## config.mk

```make
export PLATFORM = ihp-sg13g2
export DESIGN_NAME = console_tx
export DESIGN_NICKNAME = d
export VERILOG_FILES = /design/src/rtl/console_tx.sv
export SDC_FILE = /design/constraint.sdc
export NUM_CORES = 1
export LEC_CHECK = 0
export ABC_AREA = 1
export BUFFER_PORTS_ARGS = -buffer_cell sg13g2_buf_4
export CAP_MARGIN = 20
export CORE_MARGIN = 35
export CORE_UTILIZATION = 60
export CTS_CLUSTER_SIZE = 4
export DETAILED_ROUTE_END_ITERATION = 8
export GPL_TIMING_DRIVEN = 0
export HOLD_SLACK_MARGIN = 0.03
export PLACE_DENSITY_LB_ADDON = 0.12
export SYNTH_ARGS = -nofsm -noshare
export SYNTH_HDL_FRONTEND = slang
export SYNTH_SLANG_ARGS = --single-unit
```

## constraint.sdc

```tcl
create_clock -name clk -period 5 [get_ports clk]
set_input_delay 0.5 -clock clk [delete_from_list [all_inputs] [get_ports clk]]
set_output_delay 0.5 -clock clk [all_outputs]
set_load 0.005 [all_outputs]
```

## src/rtl/console_tx.sv

```systemverilog
// console_tx: memory-mapped 8N1 serial console transmitter on the wishbone bus.
// Bytes written to DATA are queued in a DEPTH-entry FIFO and sent LSB first,
// one start bit (0), eight data bits, one stop bit (1), each DIV+1 clocks long.
//
// Ports:
//   clk, rst   - system clock, synchronous active-high reset
//   s_cyc      - bus cycle request; s_we selects write (1) or read (0)
//   s_strb     - byte enables; s_addr[3:2] selects DATA/STATUS/CTRL/DIV
//   s_data_i   - write data; s_data_o read data (valid with s_ack, else 0)
//   s_ack      - one-cycle registered acknowledge
//   tx_o       - serial line, idles high
//   tx_irq     - registered level interrupt: irq_en & fifo empty & line idle
module console_tx #(
  parameter int          DEPTH   = 8,
  parameter logic [15:0] DIV_RST = 16'd3
) (
  input  logic        clk,
  input  logic        rst,
  input  logic        s_cyc,
  input  logic        s_we,
  input  logic [3:0]  s_strb,
  input  logic [31:0] s_addr,
  input  logic [31:0] s_data_i,
  output logic        s_ack,
  output logic [31:0] s_data_o,
  output logic        tx_o,
  output logic        tx_irq
);

  localparam int PTR_W = $clog2(DEPTH);
  localparam int CNT_W = PTR_W + 1;

  localparam logic [1:0] ST_IDLE  = 2'd0;
  localparam logic [1:0] ST_START = 2'd1;
  localparam logic [1:0] ST_DATA  = 2'd2;
  localparam logic [1:0] ST_STOP  = 2'd3;

  logic             taken, push_req, push_ok, pop;
  logic             wr_ctrl, wr_div, rd_status;
  logic [7:0]       mem [DEPTH];
  logic [PTR_W-1:0] wr_ptr, rd_ptr;
  logic [CNT_W-1:0] count;
  logic             empty, full, overflow, busy;
  logic             enable, irq_en;
  logic [15:0]      div;
  logic [1:0]       state;
  logic [15:0]      baud_cnt;
  logic [2:0]       bit_cnt;
  logic [7:0]       shreg;
  logic             bit_end;
  logic [31:0]      rd_data;
  logic             unused_bits;

  assign unused_bits = ^{s_addr[31:4], s_addr[1:0], s_data_i[31:16], s_strb[3:2]};

  // A transfer is taken only in the first cycle of a request; the ack cycle
  // that follows is never taken, so every side effect happens exactly once.
  assign taken     = s_cyc & ~s_ack;
  assign push_req  = taken & s_we & (s_addr[3:2] == 2'd0) & s_strb[0];
  assign wr_ctrl   = taken & s_we & (s_addr[3:2] == 2'd2) & s_strb[0];
  assign wr_div    = taken & s_we & (s_addr[3:2] == 2'd3);
  assign rd_status = taken & ~s_we & (s_addr[3:2] == 2'd1);

  assign empty   = (count == '0);
  assign full    = (count == CNT_W'(DEPTH));
  assign busy    = (state != ST_IDLE);
  assign bit_end = (baud_cnt == 16'd0);

  // Pop from IDLE, or at the very end of a stop bit so frames run back to back.
  assign pop     = enable & ~empty &
                   ((state == ST_IDLE) | ((state == ST_STOP) & bit_end));
  // A push into a full FIFO still fits if the serialiser pops in the same cycle.
  assign push_ok = push_req & (~full | pop);

  assign tx_o = (state == ST_START) ? 1'b0 :
                (state == ST_DATA)  ? shreg[0] : 1'b1;

  always_comb begin
    rd_data = '0;
    case (s_addr[3:2])
      2'd1: begin
        rd_data[CNT_W+3:4] = count;
        rd_data[3:0]       = {overflow, busy, full, empty};
      end
      2'd2:    rd_data[1:0]  = {irq_en, enable};
      2'd3:    rd_data[15:0] = div;
      default: rd_data       = '0;
    endcase
  end

  // Bus response: ack and read data are registered together; data is zero
  // outside the ack cycle and for writes.
  always_ff @(posedge clk) begin
    if (rst) begin
      s_ack    <= 1'b0;
      s_data_o <= '0;
    end else begin
      s_ack    <= taken;
      s_data_o <= (taken & ~s_we) ? rd_data : '0;
    end
  end

  // Control registers and the sticky overflow flag (cleared by a STATUS read).
  always_ff @(posedge clk) begin
    if (rst) begin
      enable   <= 1'b0;
      irq_en   <= 1'b0;
      div      <= DIV_RST;
      overflow <= 1'b0;
    end else begin
      if (wr_ctrl) begin
        enable <= s_data_i[0];
        irq_en <= s_data_i[1];
      end
      if (wr_div && s_strb[0]) div[7:0]  <= s_data_i[7:0];
      if (wr_div && s_strb[1]) div[15:8] <= s_data_i[15:8];
      if (push_req && full && !pop) overflow <= 1'b1;
      else if (rd_status)           overflow <= 1'b0;
    end
  end

  // FIFO pointers and occupancy; pointers wrap naturally at DEPTH.
  always_ff @(posedge clk) begin
    if (rst) begin
      wr_ptr <= '0;
      rd_ptr <= '0;
      count  <= '0;
    end else begin
      if (push_ok) wr_ptr <= wr_ptr + 1'b1;
      if (pop)     rd_ptr <= rd_ptr + 1'b1;
      case ({push_ok, pop})
        2'b10:   count <= count + 1'b1;
        2'b01:   count <= count - 1'b1;
        default: count <= count;
      endcase
    end
  end

  // FIFO storage needs no reset; the pointers define what is valid.
  always_ff @(posedge clk) begin
    if (push_ok) mem[wr_ptr] <= s_data_i[7:0];
  end

  // Serialiser. The baud counter reloads from div at each bit boundary, so a
  // divisor change lands cleanly on the next bit.
  always_ff @(posedge clk) begin
    if (rst) begin
      state    <= ST_IDLE;
      baud_cnt <= '0;
      bit_cnt  <= '0;
      shreg    <= '0;
    end else begin
      case (state)
        ST_IDLE: begin
          if (pop) begin
            shreg    <= mem[rd_ptr];
            baud_cnt <= div;
            state    <= ST_START;
          end
        end
        ST_START: begin
          if (bit_end) begin
            baud_cnt <= div;
            bit_cnt  <= '0;
            state    <= ST_DATA;
          end else begin
            baud_cnt <= baud_cnt - 16'd1;
          end
        end
        ST_DATA: begin
          if (bit_end) begin
            baud_cnt <= div;
            shreg    <= {1'b0, shreg[7:1]};
            bit_cnt  <= bit_cnt + 3'd1;
            if (bit_cnt == 3'd7) state <= ST_STOP;
          end else begin
            baud_cnt <= baud_cnt - 16'd1;
          end
        end
        ST_STOP: begin
          if (bit_end) begin
            if (pop) begin
              shreg    <= mem[rd_ptr];
              baud_cnt <= div;
              state    <= ST_START;
            end else begin
              state    <= ST_IDLE;
            end
          end else begin
            baud_cnt <= baud_cnt - 16'd1;
          end
        end
        default: state <= ST_IDLE;
      endcase
    end
  end

  // Interrupt when nothing is left to send and the line is idle.
  always_ff @(posedge clk) begin
    if (rst) tx_irq <= 1'b0;
    else     tx_irq <= irq_en & empty & ~busy;
  end

endmodule

```

==> results of run 1 <==
==> how the worst min path moves through the flow <==
| stage | from | endpoint | slack (ns) | cells after the start |
|---|---|---|---|---|
| after CTS | mem[4][7] | mem[4][7] | 0.29 | 2 |
| after floorplan | rd_ptr[2] | flip-flop | 0.26 | 1 |
| final | mem[3][3] | mem[3][3] | 0.29 | 2 |
| after global routing | s_cyc | s_ack | 0.29 | 3 |
| after global placement | rd_ptr[2] | rd_ptr[2] | 0.28 | 1 |
| after detailed placement | rd_ptr[2] | flip-flop | 0.28 | 1 |
==> worst max-delay path: stages (launching register included) <==
cell and delay, ns:
dfrbpq_1 0.21, nor2_2 0.09, nand3_1 0.17, nor3_2 0.14, nand3_1 0.17, nor3_2 0.16, nand3_1 0.24, nor3_2 0.17
nand3_1 0.12, buf_4 0.12, a21oi_2 0.12, nand2_2 0.06, nand3_1 0.06, and2_2 0.14, buf_8 0.08, buf_1 0.14
nand4_1 0.13, buf_4 0.14, buf_8 0.08, buf_1 0.14, o21ai_1 0.11
==> layer usage <==
metal | GRT usage | share of wire | vias up
Metal3 | 0.1147 | 0.41 | 274
Metal2 | 0.2074 | 0.52 | 2911
Metal5 | 0 | 0.0018 | -
Metal4 | 0.002651 | 0.074 | 4
Metal1 | - | - | 3193
==> logic make-up (layout without fill, tap and decap cells) <==
| kind of cell | after synthesis | after routing |
|---|---|---|
| flops | 143 | 143 |
| buf+inv | 155 | 302 |
| compound gates | 256 | 256 |
| xor+xnor | 6 | 6 |
| mux | 7 | 7 |
| other cells | 2 | 159 |
| simple gates | 232 | 232 |
==> registers in the layout (all words and copies together), names as in the netlist, 4 cells and up, named ones only <==
name and cells:
s_data_o 16, baud_cnt 16, mem 64, div 16
count 4, shreg 8
==> report_power, final <==
part           internal [mW]  switching, mW
Combinational          0.254          0.441
Clock                  0.956          0.411
Sequential              1.69         0.0461
Total                   2.90          0.898
==> placed cells by master, fill, tap and decap left out, drive strengths merged <==
cell and n:
a21o 13, a21oi 77, a221oi 4, a22oi 28, and2 3, buf 196
dfrbpq 143, inv 106, mux2 7, nand2 115, nand2b 16, nand3 20
nand3b 1, nand4 4, nor2 55, nor2b 4, nor3 14, o21ai 134
tiehi 143, tielo 16, xnor2 5, xor2 1
==> per-stage QoR <==
step	std cells	instance area, µm²	power [mW]	util
floorplan	958	13830	2.240	-
global placement	999	14430	2.372	0.7117
detailed placement	1041	14730	2.408	0.7267
CTS	1105	16320	3.790	0.8049
global route	1105	16320	3.943	0.8049
finish	1105	16320	3.797	0.8049
==> cell type report <==
class	instances	share of cell area
Sequential cell	143	0.4293
Timing Repair Buffer	83	0.05515
Clock inverter	15	0.005003
Inverter	91	0.03080
Tie cell	159	0.07071
Buffer	64	0.04047
Clock buffer	49	0.09217
Multi-Input combinational cell	501	0.2764
==> metrics, run 1 <==
Area growth, synth to finish=28.56%; Max-Slew Margin vs Limit=0.8842; Clk pin slew, worst setup/hold paths=0.03 ns; grt ovf=0; Max Cap Viol=0; Max clock buf depth=3; Power per Cell Area=232.7 nW/µm²; routability congestion estimate=0.5277; io pins=107; Worst-Margin Slew=0.2903 ns; drt initial violations=463; dominant cell type by area after synthesis=dfrbpq_1; CTS Buf Count=49; Inserted Diodes=0; max-slew violation count=0; Starting Density=0.6261; Worst Setup SP=baud_cnt[0]; vias in the first global route=6,132; Netlist cell types=31; Place WS=2.130 ns; Post-DP HPWL=20,740 µm; Routed WL=27,580 µm; Pre-antenna DRT Iters=4; Primary FF master, synth=dfrbpq_1; CP Data Arrival Time=3.18 ns; worst r2r src=baud_cnt[0]; Syn Area/Cell=15.85 µm²; Fmax=0.3388 GHz; Total Routing Usage GR=0.07867; Crit Path Max Fanout=8; post-route ant nets=0; initial antenna violation count=0; CTS Hold Buffers Added=0; Die Footprint=46,420 µm²; fill count=819; CP Class=reg2reg; TNS Setup=0 ns; CTS tree=built; largest cells by area after synthesis=dfrbpq_1 55%, o21ai_1 9.6%, nand2_1 6.3%; vias per cell=5.776; DR vias=6,382; Yosys Warn Count=1; Static Leak=361.9 nW; cell count after synthesis=801; PortBufs=41; VDD IR-drop max=6.140 mV; final net count=1,164; mux cell area share after synthesis=0.01001; simple-gate share of the synthesized area=0.1457; worst min-delay path class=reg2reg; CP Capture Type=flip-flop; Multi-input gate area=4511 µm²; reg2reg path depth=20; drt wl/cell=24.96 µm; CP Launch Type=flip-flop; routed wl Metal3=11,250 µm; H-tree levels=5; Clock Latency Late Sink=0.36 ns; largest net degree at the start of global routing=17; outcome=complete, but fails checks; cells resized by post-CTS repair=0; fin crit share=0.5903; Taps Inserted=0; sequential cell area=7005 µm²; reg2reg end=mem[4][3]; RSZ-0062 raised after global routing=false; die height=215.5 µm; Reg2Reg Setup Slack=2.05 ns; Finish-stage setup viols=0; clock root cell=buf_8; Die Wd=215.5 µm; Metal2 Routed Length=14,240 µm; Synth top cells by count=143 x dfrbpq_1, 134 x o21ai_1, 111 x nand2_1, 87 x inv_1, 76 x a21oi_1; failing checks=max-fanout violations; most frequent cell after synthesis=dfrbpq_1; Metal4 wire length=2047 µm; core area=20,270 µm²; share of cells above drive strength 1=0.1149; main combinational cell family by area after synthesis=compound AO/OA/AOI/OAI gates; Final Hold Viols=0; post-synth top area share=0.5519; CP Data Required Time=5.22 ns; clock sinks=143; XOR/XNOR Fraction of Synth Area=0.006862; FP Rows=37; post-synthesis compound-gate area fraction=0.1928; min cycle time layout=2.951 ns; Worst Hold Slack=0.2880 ns; sequential share of the synthesized area=0.5519; Setup Skew=0.006746 ns; DRC=0; max-fanout violation count=1; post-CTS setup buffer count=0; critical path endpoint=mem[4][3]; area of the mapped netlist=12,690 µm²; Synth Register Bits=143; worst setup margin=2.049 ns; first-pass GRT wire length=41,700 µm
Power figures use the tool's default switching activity.
==> run 2: changes to the inputs <==
CORE_UTILIZATION = 52   (was 60)
clock period = 2.37 ns   (was 5 ns; I/O delays follow)
==> metrics, run 2 (synthesis results as in run 1) <==
vias per cell=5.666; Starting Density=0.5382; die height=226.2 µm; Metal4 wire length=2838 µm; Gate power share=0.299; NetSw=2.456 mW; Area growth, synth to finish=41.69%; VDD IR-drop max=8.380 mV; most common cell after layout, fill and taps aside=buf_1; worst path buffer plus inverter count=11; Setup Skew=0.009059 ns; core area=23,590 µm²; share of cells above drive strength 1=0.1474; routability congestion estimate=0.5056; Worst Hold Slack=0.07043 ns; grt ovf=0; most used cell, CP=nand3_1; outcome=complete, but fails checks; CP Data Arrival Time=2.69 ns; drt initial violations=500; initial antenna violation count=0; Max clock buf depth=3; TNS Setup=-1.182 ns; Clock power frac=0.310; Static Leak=492.4 nW; min-delay src=s_data_i[15]; Power per Cell Area=521.7 nW/µm²; drt wl/cell=24.81 µm; Clock Latency Late Sink=0.38 ns; Worst-Margin Slew=0.3043 ns; min cycle time layout=2.456 ns; final core occ=0.7625; DR vias=6,998; vias in the first global route=6,528; failing checks=max-fanout violations, negative setup slack; CP Launch Type=flip-flop; CP Class=reg2reg; max-slew violation count=0; PortBufs=41; worst min-delay path class=in2reg; Routed WL=30,640 µm; clock root cell=buf_8; placed cell count=1,041; io pins=107; Fmax=0.4072 GHz; sequential cell area=7009 µm²; Place WS=-0.5116 ns; Post-DP HPWL=20,230 µm; CP Data Required Time=2.61 ns; Slowest cell on crit path=dfrbpq_1; Reg with most FFs=mem; post-route ant nets=0; Final Hold Viols=0; commonest non-fill, non-tap cells in the layout=182 x buf_1, 143 x tiehi, 141 x dfrbpq_1; CP Capture Type=flip-flop; DRC=0; Finish-stage setup viols=43; reg2reg end=baud_cnt[12]; Taps Inserted=0; worst path cell trace=inv_2, nand3_1, nor3_2, buf_1, nand3_1, nor3_2, nand3_1, buf_2, nor3_2, nand3_1, buf_4, a21oi_2, buf_2, nand3_1, buf_4, buf_8, nand2_2, inv_4, buf_8, buf_16, buf_1, a22oi_1, a21oi_1; Pre-antenna DRT Iters=5; routed wl Metal3=11,790 µm; CP top delay family=buffers and inverters; final net count=1,294; CTS tree=built; fin crit share=1.036; reg2reg path depth=23; RSZ-0062 raised after global routing=true; max reg flops=64; FP Rows=40; Hold Path End=div[15]; fill count=981; Crit Path Max Fanout=8; Max-Slew Margin vs Limit=0.8786; Metal2 Routed Length=15,980 µm; Multi-input gate area=4598 µm²; clock sinks=143; largest net degree at the start of global routing=17; Pwr Total=9.384 mW; Clk pin slew, worst setup/hold paths=0.02 ns; Die Wd=226.2 µm; Max Cap Viol=0; post-route insts no fill=1,235; Total Routing Usage GR=0.07543; Flop pwr share=0.391; Reg2Reg Setup Slack=-0.09 ns; Inserted Diodes=0; CTS Buf Count=49; first-pass GRT wire length=44,410 µm; sw frac=0.2617; max-fanout violation count=1; H-tree levels=5; design area=17,990 µm²; worst r2r src=baud_cnt[2]; P_int=6.928 mW; Placed Instance Area=14,730 µm²; worst setup margin=-0.08567 ns; Die Footprint=51,180 µm²; critical path's largest stage delay=0.20 ns; worst hold path cell count=3
run 2: cell types whose count changed in the layout (fill, tap and decap cells not counted), sizes merged:
cell	change
dlygate4sd3	+1
buf	+129
run 2: power by group through the flow:
stage | sequential, mW | clock, mW | combinational [mW]
5_1_grt | 3.68 | 3.05 | 3.16
3_3_place_gp | 3.68 | 0 | 1.33
2_1_floorplan | 3.66 | 0 | 1.07
4_1_cts | 3.66 | 2.92 | 2.41
6_report | 3.67 | 2.91 | 2.81
3_5_place_dp | 3.68 | 0 | 1.40
run 2: layer usage:
metal   global-route usage  part of all wire
Metal3              0.1093              0.38
Metal5                   0           0.00062
Metal2              0.1957              0.52
Metal4            0.006176             0.093
run 2: cell type report:
cell class	count	area share
flip-flops and latches	143	0.3897
repair buffers	213	0.1338
multi-input cells	501	0.2556
clock buffers	49	0.08363
tie cells	159	0.06416
inverters	91	0.02855
clock inverters	15	0.004540
plain buffers	64	0.04005
run 2: worst min-delay path: stages:
cell,delay (ns)
buf_4,0.06
o21ai_1,0.08
a21oi_1,0.03
run 2: worst max-delay path by stage:
stage	from	to	slack, ns	cells after the start
after floorplan	baud_cnt[0]	mem[4][7]	0.27	19
after global placement	baud_cnt[0]	mem[1][0]	-0.1	18
after detailed placement	baud_cnt[0]	mem[4][7]	-0.51	20
after CTS	baud_cnt[1]	mem[1][2]	-0.004	21
after global routing	baud_cnt[3]	mem[1][2]	-0.27	22
final	baud_cnt[2]	baud_cnt[12]	-0.09	23
run 2: what timing repair did:
action / 4_1_cts / 5_1_grt
endpoints found under the hold margin: 1 / 0
pin swaps: 12 / 17
hold buffers: 1 / 0
setup endpoints to repair: 89 / 98
setup buffers: 97 / 75
gates resized for setup: 32 / 75
==> run 3: changes to the inputs <==
BUFFER_PORTS_ARGS = -buffer_cell sg13g2_buf_2   (was -buffer_cell sg13g2_buf_4)
CELL_PAD_IN_SITES_DETAIL_PLACEMENT = 2   (was default)
CELL_PAD_IN_SITES_GLOBAL_PLACEMENT = 2   (was default)
CORE_UTILIZATION = 34   (was 52)
==> metrics, run 3 (synthesis results as in run 1) <==
CP Launch Type=flip-flop; DR vias=6,864; final net count=1,292; max-fanout violation count=1; most common cell after layout, fill and taps aside=buf_1; CP Class=reg2reg; fin crit share=1.089; FP Rows=50; initial antenna violation count=0; sequential cell area=7011 µm²; CP Data Arrival Time=2.81 ns; placed cell count=1,041; Final Hold Viols=0; first-pass GRT wire length=56,980 µm; H-tree levels=5; clock root cell=buf_8; Total Routing Usage GR=0.07302; Metal2 Routed Length=22,680 µm; CP Capture Type=flip-flop; failing checks=max-fanout violations, negative setup slack; CP Data Required Time=2.60 ns; clock sinks=143; Max Cap Viol=0; commonest non-fill, non-tap cells in the layout=170 x buf_1, 143 x tiehi, 140 x dfrbpq_1; VDD IR-drop max=15.31 mV; Finish-stage setup viols=94; Fmax=0.3873 GHz; Max-Slew Margin vs Limit=0.8654; Multi-input gate area=4699 µm²; most used cell, CP=nand3_1; Die Footprint=69,280 µm²; largest net degree at the start of global routing=17; Taps Inserted=0; fill count=2,340; max layer used=Metal4; die height=263.2 µm; Starting Density=0.3481; routability congestion estimate=0.4964; core area=36,470 µm²; worst path cell trace=nor2_2, nand3_1, buf_2, nor3_2, nand3_1, buf_1, nor3_2, nand3_1, nor3_2, nand3_1, buf_4, a21oi_2, nand2_2, nand3_1, and2_2, buf_8, buf_16, buf_16, nand3_1, buf_4, buf_8, buf_16, o21ai_1; Inserted Diodes=0; Clock Latency Late Sink=0.38 ns; post-route insts no fill=1,233; Clk pin slew, worst setup/hold paths=0.02 ns; Post-DP HPWL=25,050 µm; Power per Cell Area=545.8 nW/µm²; Slowest cell on crit path=dfrbpq_2; worst min-delay path class=in2reg; critical path's largest stage delay=0.19 ns; Area growth, synth to finish=43.73%; post-route ant nets=0; Crit Path Max Fanout=8; io pins=107; Static Leak=1232 nW; Place WS=-0.7085 ns; DRC=0; Die Wd=263.2 µm; Metal4 wire length=1716 µm; outcome=complete, but fails checks; routed wl Metal3=14,680 µm; max-slew violation count=0; PortBufs=41; Max clock buf depth=3; Worst-Margin Slew=0.3376 ns; share of cells above drive strength 1=0.1727; max reg flops=64; worst setup margin=-0.2120 ns; Pwr Total=9.958 mW; min cycle time layout=2.582 ns; vias in the first global route=7,340; grt ovf=0; drt wl/cell=31.69 µm; CTS Buf Count=49; CTS tree=built; Routed WL=39,080 µm; Pre-antenna DRT Iters=4; vias per cell=5.567; RSZ-0062 raised after global routing=true; Reg with most FFs=mem; drt initial violations=391; Setup Skew=0.01356 ns
## run 3: path summary, 6_finish.rpt
| kind | start | slack [ns] | cells past startpoint | to |
|---|---|---|---|---|
| worst max-delay path | baud_cnt[0] | -0.21 | 23 | mem[7][3] |
| worst min-delay path | s_data_i[7] | 0.07 | 3 | mem[0][7] |
| worst max register to register | baud_cnt[0] | -0.21 | 23 | mem[7][3] |
| worst min register to register | mem[1][0] | 0.29 | 2 | mem[1][0] |
## run 3: final cells by class
cell class,instances,share of cell area
clock inverters,15,0.004475
repair buffers,211,0.1364
tie cells,159,0.06325
multi-input cells,501,0.2576
plain buffers,64,0.04167
clock buffers,49,0.08245
inverters,91,0.02984
flip-flops and latches,143,0.3843
## run 3: routing by layer
| metal | vias up | track usage |
|---|---|---|
| Metal5 | - | 0 |
| Metal4 | 0 | 0.002760 |
| Metal3 | 161 | 0.09941 |
| Metal2 | 3232 | 0.2005 |
| Metal1 | 3471 | - |
## run 3: repair_timing
item                       in CTS  in global routing
hold buffers                    1                  0
hold endpoints to repair        1                  0
pin swaps                      17                 27
setup buffers                 166                 35
gates resized for setup        73                 89
setup endpoints to repair     100                104
## run 3: per-stage QoR
stage | instance area [µm²] | utilization | TNS, ns | hold slack [ns]
after floorplan | 13830 | - | 0 | 0.2572
after global placement | 14200 | 0.3895 | -12.77 | 0.2770
after detailed placement | 14510 | 0.3979 | -41.22 | 0.2797
after CTS | 17630 | 0.4835 | -4.412 | 0.04692
after global routing | 18240 | 0.5002 | -35.86 | 0.05815
final | 18240 | 0.5002 | -10.99 | 0.06902
## run 3: where the power goes
part           internal [mW]  switching, mW
Combinational           1.59           1.75
Sequential              3.57          0.116
Clock                   2.02          0.923
## run 3: critical path, delay by kind of cell, from the launching register on
family                 cells  cell delay (ns)
AND/OR/NAND/NOR           12             1.25
AO/OA/AOI/OAI              2             0.21
buffers and inverters      9             0.80
flip-flops                 1             0.19
